File: config.mk
export PLATFORM = asap7
export DESIGN_NAME = mem_access_unit
export DESIGN_NICKNAME = d
export VERILOG_FILES = /design/src/rtl/mem_pkg.sv /design/src/rtl/load_extract.sv /design/src/rtl/mem_access_unit.sv
export SDC_FILE = /design/constraint.sdc
export NUM_CORES = 1
export LEC_CHECK = 0
export ABC_AREA = 1
export BUFFER_PORTS_ARGS = -buffer_cell BUFx2_ASAP7_75t_R
export CORE_ASPECT_RATIO = 1.75
export CORE_MARGIN = 0.5
export CORE_UTILIZATION = 49
export CORNER = TC
export CTS_CLUSTER_DIAMETER = 50
export DETAILED_ROUTE_END_ITERATION = 10
export PLACE_DENSITY = 0.86
export REMOVE_ABC_BUFFERS = 1
export SLEW_MARGIN = 0
export SYNTH_ARGS = -nofsm -noshare
export SYNTH_HDL_FRONTEND = slang
export SYNTH_SLANG_ARGS = --single-unit
File: constraint.sdc
# times in ps, capacitances in fF
create_clock -name clk -period 300 [get_ports clk]
set_input_delay 60 -clock clk [delete_from_list [all_inputs] [get_ports clk]]
set_output_delay 60 -clock clk [all_outputs]
set_load 1 [all_outputs]
File: src/rtl/mem_pkg.sv
// Shared encodings and lane helpers for the MEM-stage data access unit.
// Used by both the access FSM and the load extract logic.
package mem_pkg;

  typedef enum logic [1:0] {
    SZ_BYTE = 2'b00,
    SZ_HALF = 2'b01,
    SZ_WORD = 2'b10,
    SZ_BAD  = 2'b11
  } size_e;

  typedef enum logic [1:0] {
    IDLE = 2'd0,
    BUS  = 2'd1,
    RESP = 2'd2
  } state_e;

  localparam logic [3:0] BE_HALF_LO = 4'b0011;
  localparam logic [3:0] BE_HALF_HI = 4'b1100;
  localparam logic [3:0] BE_WORD    = 4'b1111;

  // A request is legal when its size is defined and its address is naturally aligned.
  function automatic logic req_legal(input logic [1:0] size, input logic [1:0] lsb);
    logic ok;
    case (size)
      SZ_BYTE: ok = 1'b1;
      SZ_HALF: ok = ~lsb[0];
      SZ_WORD: ok = (lsb == 2'b00);
      default: ok = 1'b0;
    endcase
    return ok;
  endfunction

  function automatic logic [3:0] lane_be(input logic [1:0] size, input logic [1:0] lsb);
    logic [3:0] be;
    case (size)
      SZ_BYTE: be = 4'b0001 << lsb;
      SZ_HALF: be = lsb[1] ? BE_HALF_HI : BE_HALF_LO;
      default: be = BE_WORD;
    endcase
    return be;
  endfunction

  function automatic logic [31:0] lane_wdata(input logic [1:0] size, input logic [31:0] wdata);
    logic [31:0] wd;
    case (size)
      SZ_BYTE: wd = {4{wdata[7:0]}};
      SZ_HALF: wd = {2{wdata[15:0]}};
      default: wd = wdata;
    endcase
    return wd;
  endfunction

endpackage

File: src/rtl/load_extract.sv
// Selects the addressed byte/half lane from a bus read word and extends it
// to 32 bits; word loads pass straight through.
module load_extract
  import mem_pkg::*;
(
  input  logic [31:0] rdata,
  input  logic [1:0]  addr_lsb,
  input  logic [1:0]  size,
  input  logic        unsigned_ext,
  output logic [31:0] result
);

  logic [7:0]  byte_lane;
  logic [15:0] half_lane;

  always_comb begin
    byte_lane = rdata[8*addr_lsb +: 8];
    half_lane = addr_lsb[1] ? rdata[31:16] : rdata[15:0];
    case (size)
      SZ_BYTE: result = {{24{~unsigned_ext & byte_lane[7]}}, byte_lane};
      SZ_HALF: result = {{16{~unsigned_ext & half_lane[15]}}, half_lane};
      default: result = rdata;
    endcase
  end

endmodule

File: src/rtl/mem_access_unit.sv
// MEM-stage data access unit: packs stores into byte lanes, runs one
// handshaked word-aligned bus cycle with timeout, and extends load data.
module mem_access_unit
  import mem_pkg::*;
#(
  parameter int TIMEOUT_CYCLES = 255
) (
  input  logic        clk,
  input  logic        reset,
  input  logic        req_valid,
  output logic        req_ready,
  input  logic        req_we,
  input  logic [1:0]  req_size,
  input  logic        req_unsigned,
  input  logic [31:0] req_addr,
  input  logic [31:0] req_wdata,
  output logic        rsp_valid,
  output logic [31:0] rsp_rdata,
  output logic        rsp_err,
  output logic        mem_en,
  output logic        mem_we,
  output logic [3:0]  mem_be,
  output logic [31:0] mem_addr,
  output logic [31:0] mem_wdata,
  input  logic        mem_ack,
  input  logic [31:0] mem_rdata
);

  localparam int CW = $clog2(TIMEOUT_CYCLES + 1);

  state_e        state_q, state_d;
  logic [CW-1:0] cnt_q, cnt_d;
  logic [1:0]    lsb_q, lsb_d;
  logic [1:0]    size_q, size_d;
  logic          unsigned_q, unsigned_d;
  logic          req_ready_q, req_ready_d;
  logic          rsp_valid_q, rsp_valid_d;
  logic [31:0]   rsp_rdata_q, rsp_rdata_d;
  logic          rsp_err_q, rsp_err_d;
  logic          mem_en_q, mem_en_d;
  logic          mem_we_q, mem_we_d;
  logic [3:0]    mem_be_q, mem_be_d;
  logic [31:0]   mem_addr_q, mem_addr_d;
  logic [31:0]   mem_wdata_q, mem_wdata_d;
  logic [31:0]   load_data;

  load_extract u_load_extract (
    .rdata        (mem_rdata),
    .addr_lsb     (lsb_q),
    .size         (size_q),
    .unsigned_ext (unsigned_q),
    .result       (load_data)
  );

  always_comb begin
    state_d     = state_q;
    cnt_d       = cnt_q;
    lsb_d       = lsb_q;
    size_d      = size_q;
    unsigned_d  = unsigned_q;
    req_ready_d = req_ready_q;
    rsp_valid_d = rsp_valid_q;
    rsp_rdata_d = rsp_rdata_q;
    rsp_err_d   = rsp_err_q;
    mem_en_d    = mem_en_q;
    mem_we_d    = mem_we_q;
    mem_be_d    = mem_be_q;
    mem_addr_d  = mem_addr_q;
    mem_wdata_d = mem_wdata_q;

    case (state_q)
      IDLE: begin
        if (req_valid && req_ready_q) begin
          lsb_d       = req_addr[1:0];
          size_d      = req_size;
          unsigned_d  = req_unsigned;
          req_ready_d = 1'b0;
          if (req_legal(req_size, req_addr[1:0])) begin
            state_d     = BUS;
            cnt_d       = '0;
            mem_en_d    = 1'b1;
            mem_we_d    = req_we;
            mem_be_d    = lane_be(req_size, req_addr[1:0]);
            mem_addr_d  = {req_addr[31:2], 2'b00};
            mem_wdata_d = lane_wdata(req_size, req_wdata);
          end else begin
            state_d     = RESP;
            rsp_valid_d = 1'b1;
            rsp_err_d   = 1'b1;
            rsp_rdata_d = '0;
          end
        end
      end

      BUS: begin
        // Ack wins over a timeout expiring in the same cycle.
        if (mem_ack || (cnt_q + CW'(1) == CW'(TIMEOUT_CYCLES))) begin
          state_d     = RESP;
          rsp_valid_d = 1'b1;
          rsp_err_d   = ~mem_ack;
          rsp_rdata_d = (mem_ack && !mem_we_q) ? load_data : 32'd0;
          mem_en_d    = 1'b0;
          mem_we_d    = 1'b0;
          mem_be_d    = '0;
          mem_addr_d  = '0;
          mem_wdata_d = '0;
        end else begin
          cnt_d = cnt_q + CW'(1);
        end
      end

      RESP: begin
        state_d     = IDLE;
        req_ready_d = 1'b1;
        rsp_valid_d = 1'b0;
        rsp_err_d   = 1'b0;
        rsp_rdata_d = '0;
      end

      default: state_d = IDLE;
    endcase
  end

  always_ff @(posedge clk) begin
    if (reset) begin
      state_q     <= IDLE;
      cnt_q       <= '0;
      lsb_q       <= '0;
      size_q      <= '0;
      unsigned_q  <= 1'b0;
      req_ready_q <= 1'b1;
      rsp_valid_q <= 1'b0;
      rsp_rdata_q <= '0;
      rsp_err_q   <= 1'b0;
      mem_en_q    <= 1'b0;
      mem_we_q    <= 1'b0;
      mem_be_q    <= '0;
      mem_addr_q  <= '0;
      mem_wdata_q <= '0;
    end else begin
      state_q     <= state_d;
      cnt_q       <= cnt_d;
      lsb_q       <= lsb_d;
      size_q      <= size_d;
      unsigned_q  <= unsigned_d;
      req_ready_q <= req_ready_d;
      rsp_valid_q <= rsp_valid_d;
      rsp_rdata_q <= rsp_rdata_d;
      rsp_err_q   <= rsp_err_d;
      mem_en_q    <= mem_en_d;
      mem_we_q    <= mem_we_d;
      mem_be_q    <= mem_be_d;
      mem_addr_q  <= mem_addr_d;
      mem_wdata_q <= mem_wdata_d;
    end
  end

  assign req_ready = req_ready_q;
  assign rsp_valid = rsp_valid_q;
  assign rsp_rdata = rsp_rdata_q;
  assign rsp_err   = rsp_err_q;
  assign mem_en    = mem_en_q;
  assign mem_we    = mem_we_q;
  assign mem_be    = mem_be_q;
  assign mem_addr  = mem_addr_q;
  assign mem_wdata = mem_wdata_q;

endmodule

==> run metrics <==
Synth Warn #=1; worst rel slew slack=50.5%; number of remaining DRC errors=0; drt pass-1 iters=3; power per cell area=12300 mW/mm2; Initial Util=49.6%; Most used DFF post-synth=DFFHQNx1; input/output buffers=206; CP Class=reg -> reg; via count=8448; area leader, netlist=DFFHQNx1; M4 Usage GRT=2.62%; RSZ-0062 raised after global routing=yes; critical path peak fanout=5; Die X=12.0 um; Cells after Synth=946; GR Util M3=27.4%; Reg clk slew, reported paths=15 ps; Post-synth top cells=198 x INVx1, 121 x NAND2x1, 118 x DFFHQNx1, 117 x AOI21x1, 90 x OR3x1; worst path cell trace=BUFx3, NOR2x2, NAND3x1, NAND3x1, OAI21x1, OAI21x1, BUFx6f, BUFx12f, BUFx12f, AND2x4, NOR2x1; fraction of registers with async set/reset=0%; HP Class=in -> reg; Synth top area share=33.0%; status=complete, but fails checks; Clock Tree Root=BUFx4; vias per cell=6.39; slowest stage delay, CP=65 ps; DR iter-0 viols=101; IO Pins=209; vias in the first global route=8144; Sw Share=30.6%; sequential share of power=32.7%; syn avg cell area=0.110 um2; maxcap violations=0; Cell Count, Final, Fillers Out=1323; Area Growth Syn to Fin=28.5%; CP required=368 ps; failing checks=negative setup slack; first-pass GRT wire length=3.78 mm; ANT cells=0; CTS tree=done; Core Area=210 um2; period utilization=103%; crit path DAT=376 ps; slowest library cell on the worst path=DFFHQNx1; grt peak-use layer=M3; main area contributors after synthesis=DFFHQNx1 33%, AOI21x1 13%, NAND2x1 10%; GP Congestion=0.559; Crit. End Element=flop; Overflow after GRT=0; CTS Sinks=118; P_int=0.00114 W; Antenna Nets Post-Route=0; Worst-Skew Late Latency=83 ps; largest net degree at the start of global routing=51; part of the Yosys area used for sequential elements=33.0%; maximum vdd drop=7160 uV; GRT Util Overall=11.9%; final hold violations=0; most common cell in the netlist=INVx1; Detailed Route WL=2.39 mm; row cnt=71; Final Util=63.7%; Largest delay share family, worst path=buffers and inverters; M2 usage in global routing=23.7%; FMAX=3240 MHz; CP bufs+invs=4; Max Slew Vio Count=0; Psw=0.000506 W; fin crit period=309 ps; Final setup viols=44; P_leak=126 nW; post-synthesis register bit count=118; Mapped Area=104 um2; hpwl dp=1.75 mm; final net count=1272; Worst Clk Skew=5.26 ps; die area=244 um2; TNS Setup=-164 ps; drt wl/cell=1.80 um; Bufs on Longest Clock Path=2; H-tree Lvls=4; Synth cell types=23; Worst Setup Slack, final=-8.64 ps; die height=20.3 um; Gate power share=29.3%; Clock power frac=38.0%; Num CTS Buffers=17; fraction of layout cells with a size suffix above 1=32.3%; Least-Margin Pin Slew=158 ps; Critical Path Start Type=flop; cell count after placement=1281
-- final timing paths --
| path | from | to | slack (ps) | depth (start not counted) |
|---|---|---|---|---|
| setup / recovery | cnt_q[3]$_SDFFE_PP0P_ | mem_wdata[23]$_SDFFE_PP0P_ | -9 | 11 |
| setup reg to reg | cnt_q[3]$_SDFFE_PP0P_ | mem_wdata[23]$_SDFFE_PP0P_ | -9 | 11 |
| hold / removal | req_addr[28] | mem_addr[28]$_SDFFE_PP0P_ | 8 | 4 |
| hold reg to reg | rsp_err$_SDFFE_PP0P_ | rsp_err$_SDFFE_PP0P_ | 54 | 1 |
-- power by group through the flow --
stage | combinational (W) | sequential, W | clock, W
after global routing | 0.000506 | 0.000540 | 0.000647
after floorplan | 0.000294 | 0.000560 | 0
final | 0.000484 | 0.000539 | 0.000627
after CTS | 0.000458 | 0.000540 | 0.000631
after detailed placement | 0.000448 | 0.000554 | 0
after global placement | 0.000444 | 0.000553 | 0
-- worst reg2reg max path: cells and delay by family (launching register included) --
kind	cells	stage delay, ps
AO/OA/AOI/OAI	2	43
buffers and inverters	4	101
flip-flops	1	65
AND/OR/NAND/NOR	5	84
-- routing by layer --
| layer | wire length (um) | up-vias |
|---|---|---|
| M7 | 0 | - |
| M6 | 0 | 0 |
| M5 | 97 | 0 |
| M4 | 196 | 113 |
| M3 | 1330 | 519 |
| M2 | 760 | 4400 |
| M1 | - | 3416 |
-- repair_timing --
item | CTS | global route
endpoints found under the hold margin | 1 | 0
cloned | 1 | 1
hold buffers | 1 | 0
setup buffers | 5 | 2
pin swaps | 5 | 17
setup endpoints to repair | 25 | 103
resized for setup | 2 | 39
-- sequential cells by signal, indices dropped and copies added (netlist names), 2 cells and up --
signal / count
mem_addr: 30
mem_be: 4
mem_wdata: 32
rsp_rdata: 32
state_q: 2
size_q: 2
cnt_q: 8
lsb_q: 2
-- cell type report --
type,instances,area (um2)
Inverter,200,8.82
Tie cell,2,0.0875
Sequential cell,118,34.4
Fill cell,1083,76.3
Tap cell,142,4.14
Multi-Input combinational cell,559,57.3
Timing Repair Buffer,270,22.7
Clock buffer,26,5.88
Clock inverter,6,0.467
-- stage by stage --
step	hold WS [ps]	setup WS (ps)	power, W	instance area (um2)
after floorplan	51.4	-441	0.000854	99.1
after global placement	53.0	-4.42	0.000998	124
after detailed placement	54.4	-8.27	0.00100	124
after CTS	5.89	-1.21	0.00163	131
after global routing	4.42	-20.1	0.00169	134
final	7.90	-8.64	0.00165	134
-- cells in the final DEF (no fill, tap or decap), types with 20 or more instances in the layout --
cell / instances
OR3x1: 90
AO21x1: 55
BUFx3: 42
OA21x2: 23
NOR2x1: 38
DFFHQNx1: 118
NAND2x2: 25
AOI21x1: 117
NAND2x1: 97
INVx1: 196
OAI21x1: 79
BUFx10: 20
BUFx2: 206
-- cells by family (layout without fill, tap and decap cells) --
| kind of cell | Yosys count | in the layout | share of synthesized area, % |
|---|---|---|---|
| xor+xnor | 2 | 2 | 0.308 |
| flops | 118 | 118 | 33.0 |
| other cells | 1 | 2 | 0.0420 |
| buf+inv | 268 | 502 | 13.3 |
| compound gates | 286 | 286 | 30.2 |
| simple gates | 271 | 271 | 23.1 |
Power figures use the tool's default switching activity.
